==> src/rtl/wiper_pkg.sv <==
// Shared types and helpers for the wiper sweep sequencer.
// Speed and state encodings plus the half-sweep length function.
package wiper_pkg;

  typedef enum logic [1:0] {
    SPD_OFF  = 2'd0,
    SPD_SLOW = 2'd1,
    SPD_FAST = 2'd2
  } speed_t;

  typedef enum logic [1:0] {
    PARK  = 2'd0,
    OUT   = 2'd1,
    BACK  = 2'd2,
    DWELL = 2'd3
  } wiper_state_t;

  function automatic int half_len(
    speed_t s,
    int     sweep,
    int     div
  );
    return (s == SPD_FAST) ? sweep : sweep * div;
  endfunction

  function automatic speed_t eff_speed(
    logic [1:0] r
  );
    speed_t s;
    unique case (r)
      2'd1:    s = SPD_SLOW;
      2'd2:    s = SPD_FAST;
      default: s = SPD_OFF;
    endcase
    return s;
  endfunction

endpackage

==> src/rtl/wiper_sweep_sequencer_if.sv <==
// Command/status bundle between rain classifier and wiper sequencer.
// master drives requests, slave is the sequencer.
interface wiper_sweep_sequencer_if;

  logic [1:0] speed_req;
  logic       wash_req;
  logic       motor_en;
  logic       motor_dir;
  logic       wash_pump;
  logic [1:0] st;
  logic [7:0] sweep_cnt;

  modport master (
    output speed_req,
    output wash_req,
    input  motor_en,
    input  motor_dir,
    input  wash_pump,
    input  st,
    input  sweep_cnt
  );

  modport slave (
    input  speed_req,
    input  wash_req,
    output motor_en,
    output motor_dir,
    output wash_pump,
    output st,
    output sweep_cnt
  );

endinterface

==> src/rtl/wiper_tick_counter.sv <==
// Per-state cycle counter with clear, enable and terminal compare.
// Cleared on every state change by the sequencer.
module wiper_tick_counter #(
  parameter int W = 4
) (
  input  logic         clk,
  input  logic         rst_n,
  input  logic         clr,
  input  logic         en,
  input  logic [W-1:0] term,
  output logic         tc
);

  logic [W-1:0] cnt_q, cnt_d;

  always_comb begin
    cnt_d = cnt_q;
    if (clr) begin
      cnt_d = '0;
    end else if (en) begin
      cnt_d = cnt_q + W'(1);
    end
  end

  always_ff @(posedge clk or negedge rst_n) begin
    if (!rst_n) begin
      cnt_q <= '0;
    end else begin
      cnt_q <= cnt_d;
    end
  end

  assign tc = (cnt_q == term);

endmodule

==> src/rtl/wiper_sweep_sequencer.sv <==
// Wiper motor sweep sequencer: off/slow/fast sweeps with slow dwell.
// Washer arbitration is built only when WIPER_WASH_EN is defined.
import wiper_pkg::*;

module wiper_sweep_sequencer #(
  parameter int SWEEP_TICKS = 4,
  parameter int SLOW_DIV    = 2,
  parameter int DWELL_TICKS = 6,
  parameter int WASH_SWEEPS = 3
) (
  input  logic             clk_2,
  input  logic             reset,
  wiper_sweep_sequencer_if.slave bus
);

  localparam int SLOW_LEN = SWEEP_TICKS * SLOW_DIV;
  localparam int MAX_LEN  =
    (SLOW_LEN > DWELL_TICKS) ? SLOW_LEN : DWELL_TICKS;
  localparam int CW = $clog2(MAX_LEN + 1);

  wiper_state_t  state_q, state_d;
  speed_t        spd_q, spd_d, req;
  logic [7:0]    sweep_q, sweep_d;
  logic          men_q, men_d;
  logic          mdir_q, mdir_d;
  logic [CW-1:0] term;
  logic          tc;
  logic          back_end;
  logic          wash_now;
  logic          wash_next;

  assign req = eff_speed(bus.speed_req);

  assign term = (state_q == DWELL)
    ? CW'(DWELL_TICKS - 1)
    : CW'(half_len(spd_q, SWEEP_TICKS, SLOW_DIV) - 1);

  assign back_end = (state_q == BACK) && tc;

  wiper_tick_counter #(
    .W (CW)
  ) u_tick (
    .clk   (clk_2),
    .rst_n (reset),
    .clr   (state_d != state_q),
    .en    (state_q != PARK),
    .term  (term),
    .tc    (tc)
  );

`ifdef WIPER_WASH_EN
  localparam int WW = $clog2(WASH_SWEEPS + 1);

  logic          wreq_q;
  logic [WW-1:0] wl_q, wl_d;

  // A retrigger reloads even on the cycle a sweep ends.
  always_comb begin
    wl_d = wl_q;
    if (bus.wash_req && !wreq_q) begin
      wl_d = WW'(WASH_SWEEPS);
    end else if (back_end && (wl_q != '0)) begin
      wl_d = wl_q - WW'(1);
    end
  end

  always_ff @(posedge clk_2 or negedge reset) begin
    if (!reset) begin
      wreq_q <= 1'b0;
      wl_q   <= '0;
    end else begin
      wreq_q <= bus.wash_req;
      wl_q   <= wl_d;
    end
  end

  assign wash_now  = (wl_q != '0);
  assign wash_next = (wl_d != '0);
`else
  assign wash_now  = 1'b0;
  assign wash_next = 1'b0;
`endif

  always_comb begin
    state_d = state_q;
    spd_d   = spd_q;
    sweep_d = sweep_q;
    unique case (state_q)
      PARK: begin
        if (wash_now || (req != SPD_OFF)) begin
          state_d = OUT;
          spd_d   = wash_now ? SPD_FAST : req;
        end
      end
      OUT: begin
        if (tc) state_d = BACK;
      end
      BACK: begin
        if (tc) begin
          sweep_d = sweep_q + 8'd1;
          if (wash_next || (req == SPD_FAST)) begin
            state_d = OUT;
            spd_d   = SPD_FAST;
          end else if (req == SPD_SLOW) begin
            state_d = DWELL;
            spd_d   = SPD_SLOW;
          end else begin
            state_d = PARK;
            spd_d   = SPD_OFF;
          end
        end
      end
      DWELL: begin
        if ((req == SPD_FAST) || wash_now) begin
          state_d = OUT;
          spd_d   = SPD_FAST;
        end else if (req == SPD_OFF) begin
          state_d = PARK;
          spd_d   = SPD_OFF;
        end else if (tc) begin
          state_d = OUT;
          spd_d   = SPD_SLOW;
        end
      end
      default: state_d = PARK;
    endcase
    men_d  = (state_d == OUT) || (state_d == BACK);
    mdir_d = (state_d == OUT);
  end

  always_ff @(posedge clk_2 or negedge reset) begin
    if (!reset) begin
      state_q <= PARK;
      spd_q   <= SPD_OFF;
      sweep_q <= 8'd0;
      men_q   <= 1'b0;
      mdir_q  <= 1'b0;
    end else begin
      state_q <= state_d;
      spd_q   <= spd_d;
      sweep_q <= sweep_d;
      men_q   <= men_d;
      mdir_q  <= mdir_d;
    end
  end

  assign bus.motor_en  = men_q;
  assign bus.motor_dir = mdir_q;
  assign bus.wash_pump = wash_now;
  assign bus.st        = state_q;
  assign bus.sweep_cnt = sweep_q;

endmodule

==> src/flat_wrapper.sv <==
// flat-port wrapper written by rule: the top's interface ports become plain ports
module wiper_sweep_sequencer_flat 
#(
  parameter int SWEEP_TICKS = 4,
  parameter int SLOW_DIV    = 2,
  parameter int DWELL_TICKS = 6,
  parameter int WASH_SWEEPS = 3
)
  (clk_2, reset, bus_speed_req, bus_wash_req, bus_motor_en, bus_motor_dir, bus_wash_pump, bus_st, bus_sweep_cnt);
  wiper_sweep_sequencer_if bus_i ();
  input  logic clk_2;
  input  logic reset;
  input wire logic [$bits(bus_i.speed_req)-1:0] bus_speed_req;
  input wire logic [$bits(bus_i.wash_req)-1:0] bus_wash_req;
  output wire logic [$bits(bus_i.motor_en)-1:0] bus_motor_en;
  output wire logic [$bits(bus_i.motor_dir)-1:0] bus_motor_dir;
  output wire logic [$bits(bus_i.wash_pump)-1:0] bus_wash_pump;
  output wire logic [$bits(bus_i.st)-1:0] bus_st;
  output wire logic [$bits(bus_i.sweep_cnt)-1:0] bus_sweep_cnt;
  assign bus_i.speed_req = bus_speed_req;
  assign bus_i.wash_req = bus_wash_req;
  assign bus_motor_en = bus_i.motor_en;
  assign bus_motor_dir = bus_i.motor_dir;
  assign bus_wash_pump = bus_i.wash_pump;
  assign bus_st = bus_i.st;
  assign bus_sweep_cnt = bus_i.sweep_cnt;
  wiper_sweep_sequencer #(.SWEEP_TICKS(SWEEP_TICKS), .SLOW_DIV(SLOW_DIV), .DWELL_TICKS(DWELL_TICKS), .WASH_SWEEPS(WASH_SWEEPS)) u_core (.clk_2(clk_2), .reset(reset), .bus(bus_i));
endmodule
==> config.mk <==
export PLATFORM = asap7
export DESIGN_NAME = wiper_sweep_sequencer_flat
export DESIGN_NICKNAME = d
export VERILOG_FILES = /design/src/rtl/wiper_pkg.sv /design/src/rtl/wiper_sweep_sequencer_if.sv /design/src/rtl/wiper_tick_counter.sv /design/src/rtl/wiper_sweep_sequencer.sv /design/src/flat_wrapper.sv
export SDC_FILE = /design/constraint.sdc
export NUM_CORES = 1
export LEC_CHECK = 0
export ABC_CLOCK_PERIOD_IN_PS = 830
export BUFFER_PORTS_ARGS = -buffer_cell BUFx2_ASAP7_75t_R
export CAP_MARGIN = 20
export CORE_MARGIN = 2
export CORE_UTILIZATION = 50
export CORNER = TC
export CTS_CLUSTER_SIZE = 24
export DETAILED_ROUTE_END_ITERATION = 16
export PLACE_DENSITY = 0.72
export RECOVER_POWER = 100
export SYNTH_ARGS = -nofsm -noshare
export SYNTH_HDL_FRONTEND = slang
export SYNTH_SLANG_ARGS = --single-unit
==> constraint.sdc <==
# times in ps, capacitances in fF
create_clock -name clk_2 -period 830 [get_ports clk_2]
set_input_delay 249 -clock clk_2 [delete_from_list [all_inputs] [get_ports clk_2]]
set_output_delay 249 -clock clk_2 [all_outputs]
set_load 1 [all_outputs]
Word level (Yosys, flattened, before mapping)
Cells that the tools add are included.
- output and inout bits: 13
- word-level logic and storage cells: 55
- bits of input ports: 5
- flip-flop bits (word level): 18
- $add $sub $neg: 3
- reductions and logical operators: 9
- mux-type cells: 22
- equal/unequal tests: 15
- operators with widths (cell ; count):
    2-bit two-way mux ; 14
    4-bit two-way mux ; 4
    2-bit equality test (second input constant) ; 6
    8-bit by 1-bit adder with 8-bit output (second input constant) ; 1
    2-bit by 1-bit equality test with 1-bit output (second input constant) ; 4
    2-bit one-hot mux with 4 select lines ; 1
    2-bit one-hot mux with 3 select lines ; 1
    2-bit nonzero test ; 3
    4-bit by 1-bit adder with 4-bit output (second input constant) ; 1
    4-bit equality test ; 1
    2-bit logical NOT ; 2
    2-bit by 1-bit != test with 1-bit output (second input constant) ; 2
    4-bit by 3-bit != test with 1-bit output (second input constant) ; 1
    2-bit one-hot mux with 2 select lines ; 1
    4-bit AND reduction ; 1
    4-bit by 2-bit subtractor with 4-bit output (second input constant) ; 1
    3-bit nonzero test ; 1
    2-bit != test ; 1
    2-bit AND reduction ; 1
    1-bit logical OR ; 1
    1-bit two-way mux ; 1

Longest topological paths before layout
Gate-level depths: netlist (run 1).
- depth after elaboration: 11
- mapped depth: 7
- mapped depth without buffers: 5

Modules after synthesis
From an unflattened synthesis (run 1), not the netlist that was laid out.
- cell total of the unflattened synthesis: 117
- area total of the unflattened synthesis: 16.344 sq um
- by module, submodules not included (module ; area each (sq um) ; times used ; cells an instance ; seq. area each (sq um)):
    wiper_sweep_sequencer ; 12.437 ; 1 ; 92 ; 5.307
    wiper_tick_counter ; 3.907 ; 1 ; 25 ; 1.516

Worst setup path after synthesis (run 1)
Ideal clock, no wire load.
- path type: input to register
- start point: input bus_speed_req[1]
- end point: register u_core.u_tick.cnt_q[3]
- cell stages on the path: 5
- path buffers: 0
- setup time: 18.9 ps
- data arrival time: 409.0 ps
- setup slack: 402.1 ps
- data required time: 811.1 ps
- cell sequence: XNOR2x2 AND3x1 OR4x1 XNOR2x2 OA21x2
- cells in the longest elaborated chain, start to end: 9
- elaborated cells between the ends (all ways): 17
- those cells by class: eq/ne (5); mux (9); reduce/logical (3)
- RTL lines (element ; line ; RTL):
    from (decl) ; flat_wrapper.sv:13 ; input wire logic [$bits(bus_i.speed_req)-1:0] bus_speed_req;
    2-bit equality test / 2-bit by 1-bit equality test with 1-bit output (equally long branches) ; wiper_pkg.sv:30 ; unique case (r)
    2-bit one-hot mux with 2 select lines (*) ; wiper_pkg.sv:30 ;
    2-bit by 1-bit equality test with 1-bit output ; wiper_sweep_sequencer.sv:104 ; end else if (req == SPD_SLOW) begin
    2-bit two-way mux ; wiper_sweep_sequencer.sv:104 ;
    2-bit two-way mux ; wiper_sweep_sequencer.sv:101 ; if (wash_next || (req == SPD_FAST)) begin
    2-bit two-way mux ; wiper_sweep_sequencer.sv:99 ; if (tc) begin
    2-bit one-hot mux with 4 select lines (*) ; wiper_sweep_sequencer.sv:88 ; unique case (state_q)
    2-bit != test (*) ; wiper_sweep_sequencer.sv:45 ; .clr (state_d != state_q),
    4-bit two-way mux / 2-bit nonzero test (equally long branches) ; -- ;
    to (signal assigned) ; wiper_tick_counter.sv:29 ; cnt_q <= cnt_d;
    to (decl) ; wiper_tick_counter.sv:14 ; logic [W-1:0] cnt_q, cnt_d;
Every way passes the cells marked *; elsewhere a longest branch is shown, timed or not.
A chain may end at the register's enable or synchronous reset.

Worst setup path in the final report (run 1)
- start point: register u_core.state_q[1] (netlist: u_core.bus.st[1])
- end point: output bus_st[1]
- RTL lines (element ; line ; RTL):
    from (decl) ; wiper_sweep_sequencer.sv:21 ; wiper_state_t state_q, state_d;
    from (signal assigned) ; wiper_sweep_sequencer.sv:139 ; state_q <= state_d;
    to (decl) ; flat_wrapper.sv:18 ; output wire logic [$bits(bus_i.st)-1:0] bus_st;
No word-level cell between the ends.

==> PnR_summary.wiki, run 1 <==
{| class="wikitable"
! Metric !! Value
|-
| Max-Slew Margin vs Limit || 53.7%
|-
| Pre-CTS setup slack || 367 ps
|-
| Critical path endpoint category || primary output
|-
| Top metal layer carrying routed signals || M5
|-
| Area growth from synthesis to layout || 15.4%
|-
| Post-synth cell types || 34
|-
| Number of standard-cell rows in the floorplan || 21
|-
| Detailed-route via count || 1148
|-
| Via-per-instance ratio || 5.95
|-
| Core region area || 32.8 um2
|-
| Final max-slew violation count || 0
|-
| Critical path capture point || bus_st[1]
|-
| Number of standard cells after synthesis || 120
|-
| Leakage dissipation || 14.3 nW
|-
| Leading post-synthesis cells by cell area || DFFASRHQNx1_ASAP7_75t_R (40%), XNOR2x2_ASAP7_75t_R (9.3%), OA21x2_ASAP7_75t_R (5.9%)
|-
| Number of buffers on the longest clock path || 2
|-
| Count of final hold-check violations || 0
|-
| Core utilization of the finished layout || 60.6%
|-
| Max stage delay cell, worst path || DFFASRHQNx1_ASAP7_75t_R
|-
| Height of the die || 9.86 um
|-
| Category of the critical setup timing path || reg -> out
|-
| Clock tree from TritonCTS || built
|-
| IO Count || 18
|-
| Clock-pin slew on the worst setup and hold paths || 32 ps
|-
| Total iterations of the first detailed-routing run || 2
|-
| Biggest fanout along the worst timing path || 17
|-
| Post-detailed-placement cell area || 19.6 um2
|-
| Die outline width || 9.86 um
|-
| Non-Filler Cell Area, Final || 19.8 um2
|-
| Maximum single-stage delay on the critical path || 112 ps
|-
| Average wire per cell in the routed design || 1.52 um
|-
| Maximum number of pins on one net before global-route repair || 19
|-
| Final Setup Violations || 0
|-
| Number of clock buffers inserted by TritonCTS || 3
|-
| Least-Margin Pin Slew || 148 ps
|-
| Most frequent cells in the layout || INVx1_ASAP7_75t_R (19), BUFx2_ASAP7_75t_R (18), DFFASRHQNx1_ASAP7_75t_R (18), TIEHIx1_ASAP7_75t_R (18)
|-
| Proportion of layout cells with a drive suffix above 1 || 36.4%
|-
| Post-Syn Area per Cell || 0.143 um2
|-
| Count of instances resized after the clock tree is built || 0
|-
| M3 wirelength from detailed routing || 138 um
|-
| Setup repair after global routing missed its margin || no
|-
| Die Outline Area || 97.3 um2
|-
| Period Utilization, post-route || 61.2%
|-
| Power density over the cells || 5310 nW/um2
|-
| Number of antenna-violating nets in the routed design || 0
|-
| #FFs+latches synth || 18
|-
| Number of I/O port buffers || 15
|-
| H-tree levels || 1
|-
| Wire length after detailed routing || 294 um
|-
| Fill count || 179
|-
| Initial standard-cell utilization of the core || 52.5%
|-
| Reg-to-reg critical path startpoint || u_core.bus.st[0]
|-
| Diodes inserted || 0
|-
| Yosys top cell area share || 39.7%
|-
| Time the worst path needs with I/O delays and setup || 508 ps
|-
| Hold buffers post-CTS || 0
|-
| Required time of the critical path || 581 ps
|-
| Global route overflow || 0
|-
| Weighted congestion at the end of routability-driven global placement || 0.487
|-
| Fin nets || 157
|-
| M4 wire len || 38 um
|-
| All-Layer GR Usage || 3.76%
|-
| First DRT Iteration DRCs || 33
|-
| Setup_tns || 0 ps
|-
| Remaining design rule violation count || 0
|-
| M2 Routed Length || 110 um
|-
| Number of global-route vias before repair || 1088
|-
| Class of the tightest hold or removal check || reg -> reg
|-
| Share of the yosys chip area belonging to registers || 39.7%
|-
| Post-Synthesis Cell Area || 17.2 um2
|-
| Cell type with the largest total area after synthesis || DFFASRHQNx1_ASAP7_75t_R
|-
| Endpoint of the lowest-slack register-to-register path || u_core.bus.st[1]
|-
| # clock sinks || 18
|-
| First-pass GRT wire length || 489 um
|-
| Yosys warning count || 1
|-
| Setup slack of the critical path after layout || 322 ps
|-
| Launching instance or port of the critical path || u_core.bus.st[1]
|-
| Critical path arrival || 259 ps
|-
| Post-CTS repair timing setup buffer count || 0
|-
| Startpoint types || flip-flop
|-
| Status || finished, final reports clean
|-
| Beginning of the worst hold path || u_core.bus.sweep_cnt[7]
|-
| Register-to-register setup slack || 456 ps
|-
| Worst vdd ir || 2.96 mV
|-
| Setup skew after layout || 4.19 ps
|-
| Critical-path cell list || INVx1 > BUFx2
|-
| Max Cap Violations || 0
|-
| Reg2Reg Depth || 5
|-
| HPWL reported at the end of detailed placement || 227 um
|-
| Commonest non-fill, non-tap cell in the layout || INVx1_ASAP7_75t_R
|-
| Fmax achieved || 1.97 GHz
|-
| Later-pin clock latency in the skew report || 46 ps
|-
| Root buffer selected by CTS || BUFx2_ASAP7_75t_R
|}
==> where the power goes <==
group,internal (mW),switching [mW]
clock network,0.00776,0.00800
registers,0.0296,0.00973
logic,0.0271,0.0232
total,0.0644,0.0409
==> metrics by stage <==
step | power (mW) | std cells | hold slack (ps)
2_1_floorplan | 0.0875 | 137 | 67.1
3_3_place_gp | 0.0909 | 189 | 65.9
3_5_place_dp | 0.0917 | 189 | 66.7
6_report | 0.105 | 193 | 64.9
4_1_cts | 0.107 | 193 | 65.7
5_1_grt | 0.110 | 193 | 68.8
==> cell families (layout without fill, tap and decap cells) <==
family	count (synthesis)	count (layout)	share of synthesized area, %
other	2	19	0.509
buffers and inverters	25	39	9.58
AND/OR/NAND/NOR	37	37	21.6
adder cells (fa/ha/maj)	1	1	0.848
XOR/XNOR	11	11	10.3
flip-flops	18	18	39.7
AO/OA/AOI/OAI	26	26	17.4
==> cell usage after synthesis, drive strengths merged <==
library cell	count
OR2	1
TIEHI	1
AO21	7
OR4	5
XNOR2	11
NOR3	1
OR5	1
OA21	10
OAI21	2
AO31	1
DFFASRHQN	18
NOR2	5
AO221	2
MAJ	1
TIELO	1
NAND2	2
OR3	6
BUF	5
NAND3	1
AO32	2
INV	20
AOI221	1
AND4	2
AND2	7
OA22	1
AND3	6
==> how the worst min path moves through the flow <==
stage,end,cells after the start
after floorplan,u_core.bus.sweep_cnt[7],2
after global placement,u_core.bus.sweep_cnt[7],2
after detailed placement,u_core.bus.sweep_cnt[7],2
after CTS,u_core.bus.sweep_cnt[7],2
after global routing,u_core.bus.sweep_cnt[7],2
final,u_core.bus.sweep_cnt[7],2
==> per-layer routing <==
metal  vias up  GRT usage, %
M1         445             -
M2         624          7.73
M3          70          7.43
M4           9          2.10
M5           0          1.09
M6           0             0
M7           -             0
==> final cells by class <==
cell class                      instances  area, um2  share of cell area [%]
Multi-Input combinational cell         75       8.50                    42.8
Sequential cell                        18       6.82                    34.4
Tap cell                               42       1.22                    6.17
Timing Repair Buffer                   15       1.09                    5.51
Inverter                               20      0.977                    4.92
Tie cell                               19      0.831                    4.19
Clock buffer                            4      0.394                    1.98
==> critical path, delay by kind of cell, from the launching register on <==
family / cells / cell delay (ps)
buf+inv: 2 / 98
flops: 1 / 112
==> flip-flops by register name, summed over array words and instances (netlist names) <==
signal,flops
u_core.bus.motor_dir,1
u_core.bus.motor_en,1
u_core.spd_q,2
u_core.bus.st,2
u_core.bus.sweep_cnt,8
u_core.u_tick.cnt_q,4
No activity file was read; power rests on OpenSTA's default activity.
==> run 2: changes to the inputs <==
ABC_CLOCK_PERIOD_IN_PS = 474   (was 830)
clock period = 474 ps   (was 830 ps; I/O delays follow)
==> run 2 against run 1 <==
Combinational power is 80% higher. Setup slack worse by 220 ps. Wire length up 4.4%. Core utilization fell by 0.27 points. Total power rose by 69%. Highest routed layer unchanged. Global-route usage rose by 0.071 points. Worst hold slack improved by 0.88 ps. Flip-flop and latch count did not move. Sequential power is 72% higher. Clock power up 27%. Clock skew fell by 0.90 ps. First-iteration DRC count up 18%.
==> PnR_summary.wiki, run 2 (synthesis gave the netlist of run 1 again) <==
{| class="wikitable"
! Metric !! Value
|-
| Global route overflow || 0
|-
| Power density over the cells || 9000 nW/um2
|-
| Number of global-route vias before repair || 1065
|-
| End point of the worst hold path || u_core.bus.sweep_cnt[7]
|-
| Fin nets || 158
|-
| Startpoint types || flip-flop
|-
| M2 Routed Length || 112 um
|-
| Number of antenna-violating nets in the routed design || 0
|-
| First-pass GRT wire length || 487 um
|-
| Least-Margin Pin Slew || 148 ps
|-
| Number of cells in the finished layout apart from fillers || 193
|-
| HPWL reported at the end of detailed placement || 237 um
|-
| M4 track demand over resource in global routing || 1.94%
|-
| Time the worst path needs with I/O delays and setup || 371 ps
|-
| Die Outline Area || 97.3 um2
|-
| M3 track demand over resource || 7.15%
|-
| Initial standard-cell utilization of the core || 52.5%
|-
| Depth of the worst hold-timing path || 2
|-
| M2 capacity usage during global routing || 8.27%
|-
| Post-CTS repair timing setup buffer count || 0
|-
| Total iterations of the first detailed-routing run || 4
|-
| All-Layer GR Usage || 3.83%
|-
| Fill count || 180
|-
| Area occupied by multi-input gates || 8.50 um2
|-
| Clock-pin slew on the worst setup and hold paths || 30 ps
|-
| Final Setup Violations || 0
|-
| Class of the tightest hold or removal check || reg -> reg
|-
| First DRT Iteration DRCs || 39
|-
| Final max-slew violation count || 0
|-
| Required time of the critical path || 506 ps
|-
| Max Cap Violations || 0
|-
| Post-detailed-placement cell area || 19.7 um2
|-
| Root buffer selected by CTS || BUFx2_ASAP7_75t_R
|-
| Status || finished, final reports clean
|-
| Setup repair after global routing missed its margin || no
|-
| Count of instances resized after the clock tree is built || 0
|-
| Max-Slew Margin vs Limit || 53.7%
|-
| Setup skew after layout || 3.29 ps
|-
| Number of standard-cell rows in the floorplan || 21
|-
| Period Utilization, post-route || 78.3%
|-
| M4 wire len || 40 um
|-
| Via-per-instance ratio || 6.06
|-
| H-tree levels || 1
|-
| Maximum single-stage delay on the critical path || 124 ps
|-
| Maximum number of pins on one net before global-route repair || 19
|-
| Biggest fanout along the worst timing path || 16
|-
| Clock tree from TritonCTS || built
|-
| Max stage delay cell, worst path || DFFASRHQNx1_ASAP7_75t_R
|-
| Endpoint of the lowest-slack register-to-register path || u_core.bus.st[1]
|-
| Wire length after detailed routing || 307 um
|-
| Register-to-register setup slack || 103 ps
|-
| Proportion of layout cells with a drive suffix above 1 || 36.4%
|-
| Height of the die || 9.86 um
|-
| Later-pin clock latency in the skew report || 45 ps
|-
| Core region area || 32.8 um2
|-
| Number of I/O port buffers || 15
|-
| Setup_tns || 0 ps
|-
| Average wire per cell in the routed design || 1.59 um
|-
| Most frequent cells in the layout || INVx1_ASAP7_75t_R (19), BUFx2_ASAP7_75t_R (18), DFFASRHQNx1_ASAP7_75t_R (18), TIEHIx1_ASAP7_75t_R (18)
|-
| Number of buffers on the longest clock path || 2
|-
| Die outline width || 9.86 um
|-
| Category of the critical setup timing path || reg -> reg
|-
| Critical path arrival || 403 ps
|-
| Weighted congestion at the end of routability-driven global placement || 0.488
|-
| Critical-path cell list || NOR2x1 > OR4x2 > NAND3x1 > MAJx3 > AO21x1
|-
| Sequential cell area || 6.82 um2
|-
| IO Count || 18
|-
| Remaining design rule violation count || 0
|-
| Non-Filler Cell Area, Final || 19.8 um2
|-
| Diodes inserted || 0
|-
| Worst vdd ir || 4.13 mV
|-
| M3 wirelength from detailed routing || 144 um
|-
| # clock sinks || 18
|-
| Hold buffers post-CTS || 0
|-
| Reg-to-reg critical path startpoint || u_core.bus.st[0]
|-
| Area growth from synthesis to layout || 14.9%
|-
| Detailed-route via count || 1170
|-
| Critical path endpoint category || flip-flop
|-
| Fmax achieved || 2.70 GHz
|-
| Number of clock buffers inserted by TritonCTS || 3
|-
| Beginning of the worst hold path || u_core.bus.sweep_cnt[7]
|-
| Commonest non-fill, non-tap cell in the layout || INVx1_ASAP7_75t_R
|-
| Leakage dissipation || 14.3 nW
|-
| Count of final hold-check violations || 0
|-
| Final Power || 0.178 mW
|-
| Grt peak-use layer || M2
|-
| Cell count after placement || 190
|-
| Max reg flops || 8
|-
| Reg2Reg Depth || 5
|}
==> run 2: cell type report <==
cell class / instances / share of cell area, %
Multi-Input combinational cell: 75 / 43.0
Sequential cell: 18 / 34.5
Tap cell: 42 / 6.20
Tie cell: 19 / 4.21
Clock buffer: 3 / 1.11
Inverter: 20 / 4.94
Timing Repair Buffer: 16 / 5.98
==> run 2: power breakdown <==
part	leakage, nW	internal [mW]	switching (mW)
logic	11.2	0.0478	0.0425
registers	2.90	0.0519	0.0156
clock network	0.205	0.00662	0.0135
==> run 2: worst max-delay path by stage <==
| stage | startpoint | endpoint | slack (ps) |
|---|---|---|---|
| finish | u_core.bus.st[0] | u_core.bus.st[1] | 103 |
| global route | u_core.bus.st[0] | u_core.bus.st[1] | 87 |
| CTS | u_core.bus.st[0] | bus_st[0] | 111 |
| detailed placement | bus_speed_req[1] | u_core.u_tick.cnt_q[3] | 115 |
| global placement | bus_speed_req[1] | u_core.u_tick.cnt_q[3] | 118 |
| floorplan | bus_speed_req[1] | u_core.u_tick.cnt_q[3] | 153 |
==> run 2: worst max-delay path, delay by kind of cell, from the launching register on <==
kind | cells | cell delay, ps
DFF | 1 | 124
and+or+nand+nor | 3 | 157
AOI/OAI and AO/OA | 1 | 20
adders and majority gates | 1 | 53
==> run 2: routing by layer <==
layer | share of wire, % | vias to the layer above
M7 | 0 | -
M3 | 47 | 91
M6 | 0 | 0
M2 | 36 | 624
M5 | 2.9 | 0
M1 | - | 445
M4 | 13 | 10
==> run 2: metrics by stage <==
step	hold slack (ps)	worst slack [ps]	util, %
floorplan	67.1	153	-
global placement	66.0	118	60.0
detailed placement	68.1	115	60.0
CTS	67.2	111	60.7
global route	69.0	87.3	60.3
finish	65.8	103	60.3
==> run 3: changes to the inputs <==
ABC_CLOCK_PERIOD_IN_PS = 355   (was 474)
clock period = 355 ps   (was 474 ps; I/O delays follow)
==> run 3 against run 2 <==
Flip-flop and latch count stayed put. Setup slack worse by 71 ps. First-iteration DRC count is 51% lower. Largest cell class unchanged. Clock skew is 0.62 ps higher. Final area is 1.9% higher. Largest power group unchanged. Combinational power is 44% higher. Global-route usage is 0.16 points higher. Core utilization is 1.2 points higher. Total power is 38% higher. Non-clock buffer count is 3 higher.
==> PnR_summary.wiki, run 3 (synthesis gave the netlist of run 1 again) <==
{| class="wikitable"
! Metric !! Value
|-
| Count of instances resized after the clock tree is built || 0
|-
| Maximum number of pins on one net before global-route repair || 19
|-
| Fmax achieved || 3.10 GHz
|-
| Global route overflow || 0
|-
| Final Power || 0.245 mW
|-
| Critical path arrival || 217 ps
|-
| Detailed-route via count || 1185
|-
| Diodes inserted || 0
|-
| All-Layer GR Usage || 3.99%
|-
| Number of I/O port buffers || 15
|-
| Post-CTS repair timing setup buffer count || 0
|-
| Weighted congestion at the end of routability-driven global placement || 0.493
|-
| Number of standard-cell rows in the floorplan || 21
|-
| Setup slack of the critical path after layout || 31.9 ps
|-
| Least-Margin Pin Slew || 103 ps
|-
| Via-per-instance ratio || 6.05
|-
| Max-Slew Margin vs Limit || 67.9%
|-
| Fill count || 189
|-
| Final Setup Violations || 0
|-
| Proportion of layout cells with a drive suffix above 1 || 38.3%
|-
| Time the worst path needs with I/O delays and setup || 323 ps
|-
| Clock-pin slew on the worst setup and hold paths || 30 ps
|-
| Startpoint types || flip-flop
|-
| Fin nets || 161
|-
| Max reg flops || 8
|-
| Remaining design rule violation count || 0
|-
| Average wire per cell in the routed design || 1.57 um
|-
| Category of the critical setup timing path || reg -> out
|-
| Most frequent cells in the layout || INVx1_ASAP7_75t_R (19), BUFx2_ASAP7_75t_R (19), DFFASRHQNx1_ASAP7_75t_R (18), TIEHIx1_ASAP7_75t_R (18)
|-
| Number of global-route vias before repair || 1093
|-
| Core region area || 32.8 um2
|-
| Wire length after detailed routing || 307 um
|-
| Core utilization of the finished layout || 61.5%
|-
| Root buffer selected by CTS || BUFx2_ASAP7_75t_R
|-
| Hold buffers post-CTS || 0
|-
| Leakage dissipation || 14.8 nW
|-
| Clock tree from TritonCTS || built
|-
| Biggest fanout along the worst timing path || 12
|-
| Period Utilization, post-route || 91.0%
|-
| First-pass GRT wire length || 519 um
|-
| Total iterations of the first detailed-routing run || 2
|-
| Area growth from synthesis to layout || 17.1%
|-
| Pre-CTS setup slack || 31.8 ps
|-
| First DRT Iteration DRCs || 19
|-
| IO Count || 18
|-
| Power density over the cells || 12200 nW/um2
|-
| Required time of the critical path || 249 ps
|-
| Critical path endpoint category || primary output
|-
| Class of the tightest hold or removal check || in -> async
|-
| Max Cap Violations || 0
|-
| Final max-slew violation count || 0
|-
| Die Outline Area || 97.3 um2
|-
| Worst vdd ir || 6.00 mV
|-
| Initial standard-cell utilization of the core || 52.5%
|-
| Setup_tns || 0 ps
|-
| Height of the die || 9.86 um
|-
| Number of clock buffers inserted by TritonCTS || 3
|-
| Later-pin clock latency in the skew report || 45 ps
|-
| # clock sinks || 18
|-
| Number of antenna-violating nets in the routed design || 0
|-
| Count of final hold-check violations || 0
|-
| Number of buffers on the longest clock path || 2
|-
| Setup skew after layout || 3.91 ps
|-
| HPWL reported at the end of detailed placement || 237 um
|-
| H-tree levels || 1
|-
| Die outline width || 9.86 um
|-
| Reg2Reg Depth || 5
|-
| Final hold slack || 64.0 ps
|-
| Setup repair after global routing missed its margin || no
|-
| Status || finished, final reports clean
|}
run 3: cell count changes in the layout (fill, tap and decap cells not counted), sizes merged:
cell  before  now
BUF       19   22
run 3: worst max-delay path: stages, from the launching register on:
cell and delay [ps]:
DFFASRHQNx1_ASAP7_75t_R 85, BUFx2_ASAP7_75t_R 46, INVx1_ASAP7_75t_R 18, BUFx2_ASAP7_75t_R 22
run 3: layout make-up:
type / instances / area, um2 / share of cell area, %
clock buffer: 3 / 0.219 / 1.09
inverter: 20 / 0.977 / 4.85
multi-input combinational: 75 / 8.63 / 42.9
sequential: 18 / 6.82 / 33.9
tap: 42 / 1.22 / 6.08
tie: 19 / 0.831 / 4.13
timing repair buffer: 19 / 1.43 / 7.10
run 3: power by group:
group	internal (mW)	switching (mW)
registers	0.0692	0.0187
clock network	0.00884	0.0178
logic	0.0675	0.0627
run 3: per-layer routing:
metal  global-route usage, %  vias up  wire [um]
M7                         0        -          0
M6                         0        0          0
M5                      1.17        0          5
M4                      1.90        9         29
M3                      7.93       66        153
M2                      8.45      660        118
M1                         -      450          -
run 3: path summary, 6_finish.rpt:
kind | startpoint | to | slack [ps]
setup / recovery | u_core.bus.st[1] | bus_st[1] | 32
hold / removal | reset | u_core.bus.motor_dir | 64
setup reg to reg | u_core.bus.st[0] | u_core.bus.st[1] | 36
hold reg to reg | u_core.bus.sweep_cnt[7] | u_core.bus.sweep_cnt[7] | 65
max in group asynchronous | reset | u_core.bus.sweep_cnt[2] | 267
min in group clk_2 | u_core.bus.sweep_cnt[7] | u_core.bus.sweep_cnt[7] | 65
run 3: stage by stage:
step	instances	area, um2
finish	196	20.1
global route	196	20.1
CTS	196	20.1
detailed placement	193	19.9
global placement	193	19.9
floorplan	137	17.9
